--- config.mk ---
export PLATFORM = ihp-sg13g2
export DESIGN_NAME = instruction_fetch
export DESIGN_NICKNAME = d
export VERILOG_FILES = /design/src/rtl/instruction_fetch.sv
export SDC_FILE = /design/constraint.sdc
export NUM_CORES = 1
export LEC_CHECK = 0
export ABC_AREA = 1
export BUFFER_PORTS_ARGS = -buffer_cell sg13g2_buf_1
export CORE_ASPECT_RATIO = 1.5
export CORE_MARGIN = 25
export CORE_UTILIZATION = 40
export CTS_CLUSTER_DIAMETER = 50
export CTS_CLUSTER_SIZE = 8
export DETAILED_ROUTE_END_ITERATION = 7
export PLACE_DENSITY = 0.66
export SYNTH_ARGS = -nofsm -noshare
export SYNTH_HDL_FRONTEND = slang
export SYNTH_SLANG_ARGS = --single-unit
--- constraint.sdc ---
create_clock -name clk -period 10.1 [get_ports clk]
set_clock_uncertainty 0.2 [all_clocks]
set_input_delay 1.515 -clock clk [delete_from_list [all_inputs] [get_ports clk]]
set_output_delay 1.515 -clock clk [all_outputs]
set_load 0.02 [all_outputs]
--- src/rtl/instruction_fetch.sv ---
// Fetch stage: owns the PC, issues word reads, queues {word, pc} for decode; FETCH_ALIGN_CHECK_EN traps misaligned redirects.
// Response->inst_valid one cycle; requests stall on queue+in-flight credits, decode stalls hold the queue head.
module instruction_fetch #(
    parameter logic [31:0] RESET_PC = 32'h0000_0000,
    parameter int          DEPTH    = 2
) (
    input  logic        clk,
    input  logic        reset,
    output logic        imem_req_valid,
    input  logic        imem_req_ready,
    output logic [31:0] imem_addr,
    input  logic        imem_resp_valid,
    input  logic [31:0] imem_resp_data,
    input  logic        redirect_valid,
    input  logic [31:0] redirect_pc,
    output logic        inst_valid,
    input  logic        inst_ready,
    output logic [31:0] instruction,
    output logic [31:0] inst_pc,
    output logic        fetch_fault
);
    localparam int PW = (DEPTH > 1) ? $clog2(DEPTH) : 1;
    localparam int CW = $clog2(DEPTH) + 1;
    localparam logic [CW:0]   DEPTH_C = (CW+1)'(DEPTH);
    localparam logic [CW-1:0] ONE_C   = CW'(1);
    localparam logic [PW-1:0] PONE_C  = PW'(1);

`ifdef FETCH_ALIGN_CHECK_EN
    typedef enum logic {RUN, FAULT} state_t;
`else
    typedef enum logic {RUN} state_t;
`endif

    state_t        state_q, state_d;
    logic [31:0]   pc_q, pc_d;
    logic [CW-1:0] inflight_q, inflight_d;
    logic [CW-1:0] drop_q, drop_d;
    logic [CW-1:0] count_q, count_d;
    logic [PW-1:0] rd_ptr_q, rd_ptr_d;
    logic [PW-1:0] wr_ptr_q, wr_ptr_d;
    logic          hold_q, hold_d;
    logic [31:0]   word_q [DEPTH];
    logic [31:0]   ipc_q  [DEPTH];

    logic          fire, pop, push, resp_drop;
    logic [CW-1:0] fire_e, resp_e, pop_e, push_e;
    logic [CW:0]   credit_used;
    logic [31:0]   resp_pc;

    assign inst_valid  = (count_q != '0);
    assign instruction = word_q[rd_ptr_q];
    assign inst_pc     = ipc_q[rd_ptr_q];
    assign imem_addr   = pc_q;

    always_comb begin
        pop         = inst_valid && inst_ready;
        // A slot freed by this cycle's pop can be reused, which is what sustains
        // one instruction per cycle at DEPTH=2; once raised, the request is held
        // until accepted so imem_addr never changes under a pending request.
        credit_used = {1'b0, count_q} + {1'b0, inflight_q} - {{CW{1'b0}}, pop};
        imem_req_valid = !reset && (state_q == RUN) && !redirect_valid &&
                         (hold_q || (credit_used < DEPTH_C));
        fire        = imem_req_valid && imem_req_ready;
        resp_drop   = (drop_q != '0);
        push        = imem_resp_valid && !resp_drop && !redirect_valid;
        // Live requests are the newest ones, contiguous up to pc_q-4.
        resp_pc     = pc_q - (32'(inflight_q) << 2);

        fire_e = {{(CW-1){1'b0}}, fire};
        resp_e = {{(CW-1){1'b0}}, imem_resp_valid};
        pop_e  = {{(CW-1){1'b0}}, pop};
        push_e = {{(CW-1){1'b0}}, push};

        pc_d       = fire ? pc_q + 32'd4 : pc_q;
        inflight_d = inflight_q + fire_e - resp_e;
        drop_d     = (imem_resp_valid && resp_drop) ? drop_q - ONE_C : drop_q;
        count_d    = count_q + push_e - pop_e;
        rd_ptr_d   = pop  ? rd_ptr_q + PONE_C : rd_ptr_q;
        wr_ptr_d   = push ? wr_ptr_q + PONE_C : wr_ptr_q;
        hold_d     = imem_req_valid && !imem_req_ready;
        state_d    = state_q;

        if (redirect_valid) begin
            pc_d     = redirect_pc & 32'hFFFF_FFFC;
            drop_d   = inflight_q - resp_e;
            count_d  = '0;
            rd_ptr_d = '0;
            wr_ptr_d = '0;
`ifdef FETCH_ALIGN_CHECK_EN
            state_d  = (redirect_pc[1:0] != 2'b00) ? FAULT : RUN;
`else
            state_d  = RUN;
`endif
        end
    end

`ifdef FETCH_ALIGN_CHECK_EN
    logic fault_q;
    assign fetch_fault = fault_q;
`else
    assign fetch_fault = 1'b0;
`endif

    always_ff @(posedge clk or posedge reset) begin
        if (reset) begin
            state_q    <= RUN;
            pc_q       <= RESET_PC;
            inflight_q <= '0;
            drop_q     <= '0;
            count_q    <= '0;
            rd_ptr_q   <= '0;
            wr_ptr_q   <= '0;
            hold_q     <= 1'b0;
`ifdef FETCH_ALIGN_CHECK_EN
            fault_q    <= 1'b0;
`endif
            for (int i = 0; i < DEPTH; i++) begin
                word_q[i] <= '0;
                ipc_q[i]  <= '0;
            end
        end else begin
            state_q    <= state_d;
            pc_q       <= pc_d;
            inflight_q <= inflight_d;
            drop_q     <= drop_d;
            count_q    <= count_d;
            rd_ptr_q   <= rd_ptr_d;
            wr_ptr_q   <= wr_ptr_d;
            hold_q     <= hold_d;
`ifdef FETCH_ALIGN_CHECK_EN
            fault_q    <= (state_d == FAULT);
`endif
            if (push) begin
                word_q[wr_ptr_q] <= imem_resp_data;
                ipc_q[wr_ptr_q]  <= resp_pc;
            end
        end
    end
endmodule

== Word-level counts from Yosys, hierarchy flattened ==
Cells that the tools add are included.
Operators by class
  $add $sub $neg: 12
  div/mod/pow operators: 0
  equality and inequality tests: 0
  muxes and demuxes: 19
  $lt $le $gt $ge: 4
  bitwise logic cells: 2
  shift operators: 0
  reduce and logical (&&, ||, !) cells: 20
  $mul: 0
Operator list (count)
  32-bit two-way mux: 9
  64-bit bitwise mux: 2
  32-bit by 3-bit adder with 32-bit output (second input constant): 1
  32-bit demux with 1-bit select: 1
  32-bit by 4-bit subtractor with 32-bit output: 1
  2-bit nonzero test: 6
  1-bit logical AND: 9
  2-bit two-way mux: 3
  2-bit by 1-bit subtractor with 2-bit output: 3
  2-bit by 1-bit adder with 2-bit output: 2
  2-bit >= comparator (second input constant): 2
  1-bit logical NOT: 4
  1-bit two-way mux: 4
  1-bit NOT with 2-bit output: 2
  2-bit by 2-bit adder with 3-bit output: 1
  3-bit by 2-bit < comparator with 1-bit output (second input constant): 1
  3-bit by 1-bit subtractor with 3-bit output: 1
  1-bit adder (second input constant): 2
  2-bit by 1-bit < comparator with 1-bit output (second input constant): 1
  2-bit by 1-bit subtractor with 2-bit output (second input constant): 1
  1-bit logical OR: 1
Storage, ports and cells
  memory bits (writable): 0
  output and inout bits: 99
  memories kept: 0
  latch bits: 0
  register bits: 169
  ROM bits: 0
  bits of input ports: 70
  logic and storage cells: 68

== Longest topological paths before layout ==
Gate-level depths: netlist of run 1.
  depth in word-level cells: 9
  mapped depth: 22
  gate-level depth less buffers: 22

== Worst setup path before layout of run 1 ==
Ideal clock, no wire load.
  path type: input port to output port
  from: input reset
  to: output imem_req_valid
  data required time: 8.385 ns
  stages: 3
  arrival time: 4.435 ns
  buffers on the path: 0
  path slack: 3.950 ns
  path through: inv_1 > nand3_1 > inv_1
On the way
  longest elaborated chain between the ends: 3
Ends and longest elaborated chain
  start, declared: line 8  | input logic reset,
  1-bit logical NOT (no source line)
  1-bit logical AND (2 in series): line 61  | imem_req_valid = !reset && (state_q == RUN) && !redirect_valid &&
  end, declared: line 9  | output logic imem_req_valid,
Every way passes these cells.

== Final worst setup path of run 1 ==
  from: input inst_ready
  to: output imem_req_valid
On the way
  longest elaborated chain between the ends: 5
Ends and longest elaborated chain
  start, declared: line 17  | input logic inst_ready,
  1-bit logical AND: line 56  | pop = inst_valid && inst_ready;
  3-bit by 1-bit subtractor with 3-bit output: line 60  | credit_used = {1'b0, count_q} + {1'b0, inflight_q} - {{CW{1'b0}}, pop};
  3-bit by 2-bit < comparator with 1-bit output: line 62  | (hold_q || (credit_used < DEPTH_C));
  1-bit logical OR: line 62
  1-bit logical AND: line 61
Every way passes these cells.

==> results of run 1 <==
## report_power, final
part	internal [µW]	total (µW)	switching, µW
combinational	234	620	385
sequential	1230	1310	77.9
clock	470	682	211
total	1930	2610	674
## stage by stage
step                utilization (%)  cell area (µm²)
finish                         48.2            17800
detailed placement             44.1            16300
global route                   48.2            17800
CTS                            48.2            17800
global placement               44.1            16300
floorplan                         -            15200
## Yosys cell counts, drive strengths merged
cell	n
nand2	192
dfrbpq	163
o21ai	148
inv	114
buf	68
mux2	62
nand3	41
nor2	35
xnor2	25
a22oi	20
nor3	17
a21oi	11
a21o	7
nand2b	7
nand4	7
nor4	5
xor2	4
nand3b	3
and2	2
a221oi	1
nor2b	1
or2	1
tielo	1
## routing by layer
| layer | part of all wire (%) | GRT usage [%] | wire length, µm | vias to the layer above |
|---|---|---|---|---|
| Metal5 | 0 | 0 | 0 | - |
| Metal4 | 2.2 | 0.0929 | 667 | 0 |
| Metal2 | 54 | 17.1 | 16500 | 2961 |
| Metal1 | - | - | - | 3659 |
| Metal3 | 44 | 10.7 | 13600 | 78 |
## logic make-up after synthesis
logic type,count (synthesis),share of synthesized area (%)
flip-flops,163,52.8
multiplexers,62,7.43
AND/OR/NAND/NOR,311,16.6
AO/OA/AOI/OAI,187,11.6
XOR/XNOR,29,2.78
other,1,0.0480
buffers and inverters,182,8.69
## worst max-delay path, cell delays in order
cell      delay (ns)
buf_1           0.07
nand2_1         0.08
inv_1           0.09
nand2_1         0.08
a221oi_1        0.16
or2_1           0.10
nand3_1         0.10
inv_1           0.07
buf_1           0.13
## cell type report
cell class                 count  area, µm²
inverter                     114        626
sequential                   163       7990
clock inverter                 3       16.3
fill                        2184      19200
timing repair buffer         253       1840
tie                            5       36.3
multi-input combinational    589       5830
clock buffer                  49       1500
## path summary, 6_finish.rpt
| kind | startpoint | slack, ns | endpoint | cells after the start |
|---|---|---|---|---|
| worst max-delay path | inst_ready | 6.00 | imem_req_valid | 9 |
| worst min-delay path | word_q[32]$_DFFE_PP0P_ | 0.1 | word_q[32]$_DFFE_PP0P_ | 2 |
| worst max register to register | imem_addr[2]$_DFFE_PP0P_ | 6.64 | imem_addr[31]$_DFFE_PP0P_ | 15 |
| worst min register to register | word_q[32]$_DFFE_PP0P_ | 0.1 | word_q[32]$_DFFE_PP0P_ | 2 |
| max in group asynchronous | reset | 7.14 | word_q[53]$_DFFE_PP0P_ | 8 |
| min in group asynchronous | reset | 1.44 | ipc_q[36]$_DFFE_PP0P_ | 3 |
## sequential cells by signal, summed over array words and instances, names as in the netlist
signal and count:
count_q 2, drop_q 2, hold_q 1, imem_addr 30, inflight_q 2, ipc_q 60, rd_ptr_q 1, word_q 64
wr_ptr_q 1
==> flow_metrics.py, run 1 <==
metrics = {
    "global_route": {
        "antenna_found_initial": 0,
        "grt_pass1_vias": 6930,
        "grt_overflow": 0,
        "grt_start_max_net_pins": 17,
        "grt_pass1_wl_mm": 47.6,
        "grt_util_all_layers_pct": 6.81,
    },
    "critical_path": {
        "cp-end-kind": "output pin",
        "cp.required_ns": 8.39,
        "crit_type": "primary input to output pin",
        "worstSetupStartpointType": "primary input",
        "crit_arrival_ns": 2.39,
        "crit_fanout": 4,
    },
    "cts": {
        "cts_setup_buffers": 0,
        "cts_resized": 0,
        "clk_pin_slew_ns": 0.02,
        "hold_buffers": 0,
        "cts.sinks": 163,
        "cts_root_buffer": "buf_8",
        "clk_latency_ns": 0.37,
        "cts_buffers": 49,
        "cts-htree-levels": 5,
        "cts_tree": "done",
        "clockBufferDepth": 3,
    },
    "outcome": {
        "violations": "max-fanout violations",
        "outcome": "finished with violations",
    },
    "timing": {
        "fin_crit_ns": 4.10,
        "fmax_mhz": 244,
        "hold_slack_ns": 0.0995,
        "hold_viol": 0,
        "finalSetupViolations": 0,
        "tightest_slew_ns": 0.355,
        "rsz0062_at_grt": "no",
        "setup_slack_ns": 6.00,
        "setup_tns_ns": 0,
        "finalCritPeriodShare_pct": 40.6,
        "drv_fanout": 1,
        "final_max_slew_viol_count": 0,
        "slew_headroom_pct": 85.8,
    },
    "final_layout": {
        "drive_gt1_share_pct": 5.44,
        "final_cell_count_no_fill": 1176,
        "mostFrequentLayoutCell": "buf_1",
        "syn2layout_area_growth_pct": 17.8,
        "layout_common_cells": "253 x buf_1, 189 x nand2_1, 163 x dfrbpq_1, 148 x o21ai_1, 114 x inv_1",
        "final_net_count": 1245,
        "num_antenna_cells": 0,
    },
    "logic_synthesis": {
        "ys_seq_area_share_pct": 52.8,
        "yosys.area.top_type": "dfrbpq_1",
        "syn_inst": 935,
        "synth_cell_types": 31,
        "avgSynthCellArea_um2": 16.2,
        "ys_warn_count": 1,
        "synthTopCellsByArea": "dfrbpq_1 53%, nand2_1 9.1%, o21ai_1 8.9%",
        "synth_top_area_share_pct": 52.8,
        "netlist_area_um2": 15100,
        "synth-seq-cells": 163,
    },
    "power": {
        "fin_total_pwr_uw": 2610,
        "ir_worst_vdd_mv": 1.33,
        "p_leak_uw": 1.30,
        "power_density_nw_per_um2": 146,
    },
    "die": {
        "die_h_um": 288,
        "tap_cells": 0,
        "io_pins": 169,
        "die_area_um2": 60200,
        "floorplan.initialDensity_pct": 40.9,
        "core_area_um2": 37000,
        "fp.dieW_um": 209,
        "num_rows": 62,
    },
    "drt": {
        "totalWireLength_mm": 30.8,
        "drt-initial-drc-count": 330,
        "drt_pass1_iterations": 4,
        "dr_total_vias": 6698,
        "vias_per_cell": 5.70,
        "drc_errors": 0,
        "drt-wirelength-per-cell_um": 26.2,
        "ant_nets": 0,
    },
    "placement": {
        "dp_slack_ns": 6.01,
        "place.port_buffers": 161,
        "hpwl_mm": 24.6,
        "dp_cells": 1124,
        "gp_congestion": 0.526,
    },
    "job": {
        "maxCapViolCount": 0,
    },
    "worst_hold_path": {
        "hold_class": "register to register",
    },
}
Power figures use the tool's default switching activity.
==> inputs of run 2 (changes only) <==
--- a/config.mk
+++ b/config.mk
@@ -5,7 +5,7 @@
 export SDC_FILE = /design/constraint.sdc
 export NUM_CORES = 1
 export LEC_CHECK = 0
-export ABC_AREA = 1
+export ABC_AREA = 0
 export BUFFER_PORTS_ARGS = -buffer_cell sg13g2_buf_1
 export CORE_ASPECT_RATIO = 1.5
 export CORE_MARGIN = 25
@@ -13,7 +13,7 @@
 export CTS_CLUSTER_DIAMETER = 50
 export CTS_CLUSTER_SIZE = 8
 export DETAILED_ROUTE_END_ITERATION = 7
-export PLACE_DENSITY = 0.66
+export PLACE_DENSITY = 0.69
 export SYNTH_ARGS = -nofsm -noshare
 export SYNTH_HDL_FRONTEND = slang
 export SYNTH_SLANG_ARGS = --single-unit
==> constraint.sdc (replaced) <==
create_clock -name clk -period 3.3 [get_ports clk]
set_clock_uncertainty 0.2 [all_clocks]
set_input_delay 0.495 -clock clk [delete_from_list [all_inputs] [get_ports clk]]
set_output_delay 0.495 -clock clk [all_outputs]
set_load 0.02 [all_outputs]
==> flow_metrics.py, run 2 <==
metrics = {
    "outcome": {
        "outcome": "finished with violations",
        "violations": "max-fanout violations",
    },
    "placement": {
        "hpwl_mm": 23.9,
        "gp_congestion": 0.538,
        "place.port_buffers": 161,
        "dp_cells": 947,
    },
    "cts": {
        "clk_pin_slew_ns": 0.02,
        "cts-htree-levels": 5,
        "clk_latency_ns": 0.37,
        "cts_buffers": 49,
        "cts_setup_buffers": 0,
        "cts.sinks": 163,
        "cts_resized": 0,
        "cts_tree": "done",
        "clockBufferDepth": 3,
        "hold_buffers": 0,
        "cts_root_buffer": "buf_8",
    },
    "global_route": {
        "grt_pass1_vias": 6431,
        "grt_start_max_net_pins": 17,
        "grt_util_all_layers_pct": 6.83,
        "grt_pass1_wl_mm": 45.9,
        "grt_overflow": 0,
        "antenna_found_initial": 0,
    },
    "final_layout": {
        "mostFrequentLayoutCell": "buf_1",
        "num_antenna_cells": 0,
        "drive_gt1_share_pct": 6.81,
        "final_cell_count_no_fill": 999,
        "fill_cells": 2122,
        "syn2layout_area_growth_pct": 17.6,
        "layout_common_cells": "241 x buf_1, 163 x dfrbpq_1, 129 x mux2_1, 80 x nor2_1, 62 x a21oi_1",
        "final_net_count": 1068,
        "largest_register_ff_count": 64,
        "top_register": "word_q",
    },
    "timing": {
        "setup_tns_ns": 0,
        "fmax_mhz": 420,
        "hold_slack_ns": 0.0839,
        "hold_viol": 0,
        "slew_headroom_pct": 74.2,
        "drv_fanout": 1,
        "finalSetupViolations": 0,
        "rsz0062_at_grt": "no",
        "fin_crit_ns": 2.38,
        "finalCritPeriodShare_pct": 72.2,
        "tightest_slew_ns": 0.648,
        "final_max_slew_viol_count": 0,
    },
    "critical_path": {
        "r2r_cells": 6,
        "endpoint": "instruction[27]",
        "worstSetupStartpointType": "register",
        "r2r_end": "ipc_q[26]$_DFFE_PP0P_",
        "cp.required_ns": 2.60,
        "crit_arrival_ns": 1.69,
        "cp-end-kind": "output pin",
        "crit_type": "register to output pin",
        "rrSetupSlack_ns": 0.99,
        "crit_fanout": 8,
        "critPathLaunch": "rd_ptr_q$_DFFE_PP0P_",
        "r2r-start": "inflight_q[0]$_DFF_PP0_",
    },
    "drt": {
        "vias_per_cell": 6.03,
        "drt_pass1_iterations": 4,
        "drt-initial-drc-count": 216,
        "drc_errors": 0,
        "drt-wirelength-per-cell_um": 30.1,
        "totalWireLength_mm": 30.1,
        "dr_total_vias": 6024,
        "ant_nets": 0,
    },
    "logic_synthesis": {
        "netlist_area_um2": 15000,
        "synth_top_area_share_pct": 53.3,
        "synth_flop_cell": "dfrbpq_1",
        "synth_commonest_cells": "163 x dfrbpq_1, 129 x mux2_1, 80 x nor2_1",
        "avgSynthCellArea_um2": 19.5,
        "syn_inst": 769,
        "ys_seq_area_share_pct": 53.3,
        "synth_cell_types": 36,
        "ys_warn_count": 1,
        "synthTopCellsByArea": "dfrbpq_1 53%, mux2_1 16%, xnor2_1 4.1%",
        "yosys.area.top_type": "dfrbpq_1",
        "yosysMostFrequentCell": "dfrbpq_1",
        "synth-seq-cells": 163,
    },
    "die": {
        "die_h_um": 287,
        "num_rows": 62,
        "die_area_um2": 59700,
        "tap_cells": 0,
        "fp.dieW_um": 208,
        "core_area_um2": 36900,
        "floorplan.initialDensity_pct": 40.6,
        "io_pins": 169,
    },
    "power": {
        "power_density_nw_per_um2": 442,
        "p_leak_uw": 1.31,
        "ir_worst_vdd_mv": 6.67,
    },
    "job": {
        "maxCapViolCount": 0,
    },
    "worst_hold_path": {
        "hold_class": "register to register",
    },
}
-- run 2: cell types whose count changed after synthesis, moves of 27 or more --
cell,previous run,this run
a21oi_1,11,62
buf_2,1,30
inv_1,111,10
mux2_1,62,129
nand2_1,189,41
nand3_1,41,14
nor2_1,34,80
o21ai_1,148,37
-- run 2: stage by stage --
step,setup slack [ns],total power (µW),util [%],area [µm²]
after floorplan,0.984,5200,-,15000
after CTS,0.884,7860,47.7,17600
after global placement,0.933,5710,43.6,16100
after global routing,0.779,8170,47.7,17600
final,0.918,7780,47.7,17600
after detailed placement,0.829,5760,43.6,16100
-- run 2: routing by layer --
metal	routed length [µm]	global-route usage, %	up-vias
Metal1	-	-	3209
Metal2	15800	17.0	2745
Metal3	13800	10.9	70
Metal4	417	0	0
Metal5	0	0	-
-- run 2: layout make-up --
| type | count | area [µm²] | share of cell area, % |
|---|---|---|---|
| Sequential cell | 163 | 7990 | 45.4 |
| Multi-Input combinational cell | 520 | 6180 | 35.1 |
| Timing Repair Buffer | 248 | 1820 | 10.4 |
| Clock buffer | 49 | 1500 | 8.54 |
| Inverter | 11 | 63.5 | 0.361 |
| Tie cell | 5 | 36.3 | 0.206 |
| Clock inverter | 3 | 16.3 | 0.0927 |
-- run 2: worst min-delay path by stage --
| stage | start | to | slack [ns] | cells after the start |
|---|---|---|---|---|
| 3_3_place_gp | ipc_q[3]$_DFFE_PP0P_ | ipc_q[3]$_DFFE_PP0P_ | 0.07 | 2 |
| 4_1_cts | redirect_pc[12] | imem_addr[12]$_DFFE_PP0P_ | 0.03 | 3 |
| 3_5_place_dp | ipc_q[35]$_DFFE_PP0P_ | ipc_q[35]$_DFFE_PP0P_ | 0.08 | 2 |
| 5_1_grt | redirect_pc[11] | imem_addr[11]$_DFFE_PP0P_ | 0.05 | 3 |
| 2_1_floorplan | ipc_q[35]$_DFFE_PP0P_ | ipc_q[35]$_DFFE_PP0P_ | 0.06 | 2 |
| 6_report | ipc_q[35]$_DFFE_PP0P_ | ipc_q[35]$_DFFE_PP0P_ | 0.08 | 2 |
-- run 2: where the power goes --
part | switching, µW | internal [µW]
clock network | 647 | 1440
registers | 286 | 3730
logic | 894 | 784
total | 1830 | 5950
-- run 2: cell families (layout without fill, tap and decap cells) --
group | after synthesis | count (layout) | share of synthesized area, %
xor+xnor | 64 | 64 | 6.20
other cells | 1 | 5 | 0.0485
compound gates | 104 | 104 | 6.41
buf+inv | 85 | 311 | 5.38
flops | 163 | 163 | 53.3
simple gates | 223 | 223 | 13.0
mux | 129 | 129 | 15.6
-- run 2: worst max-delay path: stages (launching register included) --
cell and delay, ns:
dfrbpq_1 0.29, buf_2 0.22, buf_1 0.20, buf_1 0.27, mux2_1 0.22, buf_1 0.12
==> inputs of run 3 (changes only) <==
==> constraint.sdc (replaced) <==
create_clock -name clk -period 1.9 [get_ports clk]
set_clock_uncertainty 0.2 [all_clocks]
set_input_delay 0.285 -clock clk [delete_from_list [all_inputs] [get_ports clk]]
set_output_delay 0.285 -clock clk [all_outputs]
set_load 0.02 [all_outputs]
==> flow_metrics.py, run 3 (synthesized netlist as in run 2, its figures left out) <==
metrics = {
    "global_route": {
        "grt_overflow": 0,
        "grt_pass1_vias": 6810,
        "antenna_found_initial": 0,
        "grt_pass1_wl_mm": 48.2,
        "grt_util_all_layers_pct": 7.19,
        "grt_start_max_net_pins": 17,
    },
    "final_layout": {
        "largest_register_ff_count": 64,
        "final_net_count": 1167,
        "mostFrequentLayoutCell": "buf_1",
        "syn2layout_area_growth_pct": 27.1,
        "layout_common_cells": "256 x buf_1, 162 x dfrbpq_1, 129 x mux2_1, 80 x nor2_1, 65 x dlygate4sd3_1",
        "drive_gt1_share_pct": 8.20,
        "fill_cells": 1998,
        "top_register": "word_q",
        "num_antenna_cells": 0,
    },
    "drt": {
        "vias_per_cell": 5.90,
        "drt-wirelength-per-cell_um": 29.2,
        "drt_pass1_iterations": 4,
        "drc_errors": 0,
        "totalWireLength_mm": 32.1,
        "drt-initial-drc-count": 301,
        "dr_wl_metal3_mm": 14.1,
        "metal4_length_um": 557,
        "ant_nets": 0,
        "dr_total_vias": 6477,
        "drt-metal2-wl_mm": 17.4,
    },
    "timing": {
        "setup_tns_ns": 0,
        "fin_crit_ns": 1.79,
        "finalSetupViolations": 0,
        "slew_headroom_pct": 81.7,
        "tightest_slew_ns": 0.458,
        "rsz0062_at_grt": "no",
        "setup_slack_ns": 0.109,
        "final_max_slew_viol_count": 0,
        "finalCritPeriodShare_pct": 94.3,
        "hold_slack_ns": 0.0224,
        "drv_fanout": 1,
        "fmax_mhz": 558,
        "hold_viol": 0,
    },
    "die": {
        "io_pins": 169,
        "tap_cells": 0,
        "fp.dieW_um": 208,
        "core_area_um2": 36900,
        "die_area_um2": 59700,
        "floorplan.initialDensity_pct": 40.6,
        "die_h_um": 287,
        "num_rows": 62,
    },
    "job": {
        "maxCapViolCount": 0,
    },
    "critical_path": {
        "cp-end-kind": "output pin",
        "crit_fanout": 8,
        "cp.required_ns": 1.41,
        "worstSetupStartpointType": "register",
        "crit_arrival_ns": 1.31,
        "crit_type": "register to output pin",
    },
    "power": {
        "p_leak_uw": 1.26,
        "power_density_nw_per_um2": 721,
        "ir_worst_vdd_mv": 4.73,
    },
    "worst_hold_path": {
        "hold_class": "primary input to register",
    },
    "placement": {
        "hpwl_mm": 24.5,
        "dp_slack_ns": 0.158,
        "gp_congestion": 0.527,
        "place.port_buffers": 161,
    },
    "cts": {
        "clockBufferDepth": 3,
        "clk_pin_slew_ns": 0.03,
        "clk_latency_ns": 0.37,
        "cts.sinks": 163,
        "cts_buffers": 49,
        "cts_tree": "done",
        "cts-htree-levels": 5,
        "cts_root_buffer": "buf_8",
    },
    "outcome": {
        "outcome": "finished with violations",
        "violations": "max-fanout violations",
    },
}
run 3: cell count changes in the layout (fill, tap and decap cells not counted), moves of 5 or more:
cell,change
dlygate4sd3_1,+65
buf_1,+15
buf_2,+14
buf_8,+5
run 3: worst paths after layout:
check / from / cells past startpoint / slack (ns) / end
min in group asynchronous: reset / 3 / 0.21 / imem_addr[10]$_DFFE_PP0P_
max in group asynchronous: reset / 4 / 0.90 / word_q[19]$_DFFE_PP0P_
setup / recovery: inflight_q[0]$_DFF_PP0_ / 7 / 0.11 / imem_req_valid
hold reg to reg: ipc_q[35]$_DFFE_PP0P_ / 2 / 0.08 / ipc_q[35]$_DFFE_PP0P_
hold / removal: inst_ready / 4 / 0.02 / rd_ptr_q$_DFFE_PP0P_
setup reg to reg: imem_addr[7]$_DFFE_PP0P_ / 7 / 0.14 / ipc_q[58]$_DFFE_PP0P_
run 3: timing repair:
action	CTS	global route
setup buffers	0	0
setup endpoints to repair	15	1
hold buffers	65	0
hold endpoints to repair	97	0
pin swaps	0	0
gates resized for setup	4	1
run 3: where the power goes:
| part | internal (µW) | switching (µW) |
|---|---|---|
| logic | 1490 | 1620 |
| registers | 6480 | 483 |
| clock network | 2500 | 1150 |
| total | 10500 | 3250 |
run 3: cell type report:
class,instances,area [µm²],area share [%]
clock buffers,49,1500,7.90
clock inverters,3,16.3,0.0858
inverters,11,67.1,0.353
multi-input cells,520,6190,32.5
flip-flops and latches,163,7990,41.9
tie cells,5,36.3,0.191
repair buffers,347,3240,17.0
run 3: worst max-delay path, stage by stage (launching register included):
cell and delay (ns):
dfrbpq_1 0.17, buf_1 0.13, nand2b_1 0.14, a21oi_2 0.11, nor2_2 0.05, buf_2 0.12, nor3_2 0.09, buf_2 0.12
run 3: per-stage QoR:
step	utilization, %	std cells	cell area (µm²)	power (µW)
final	51.6	1098	19000	13700
after global routing	51.6	1098	19000	14400
after CTS	51.6	1098	19000	13800
after detailed placement	44.6	981	16400	10100
after global placement	44.6	981	16400	9990
after floorplan	-	773	15000	9020
run 3: per-layer routing:
layer	GRT usage [%]	share of wire [%]	vias to the layer above
Metal1	-	-	3421
Metal2	18.3	54	2963
Metal3	11.2	44	93
Metal4	0	1.7	0
Metal5	0	0	-
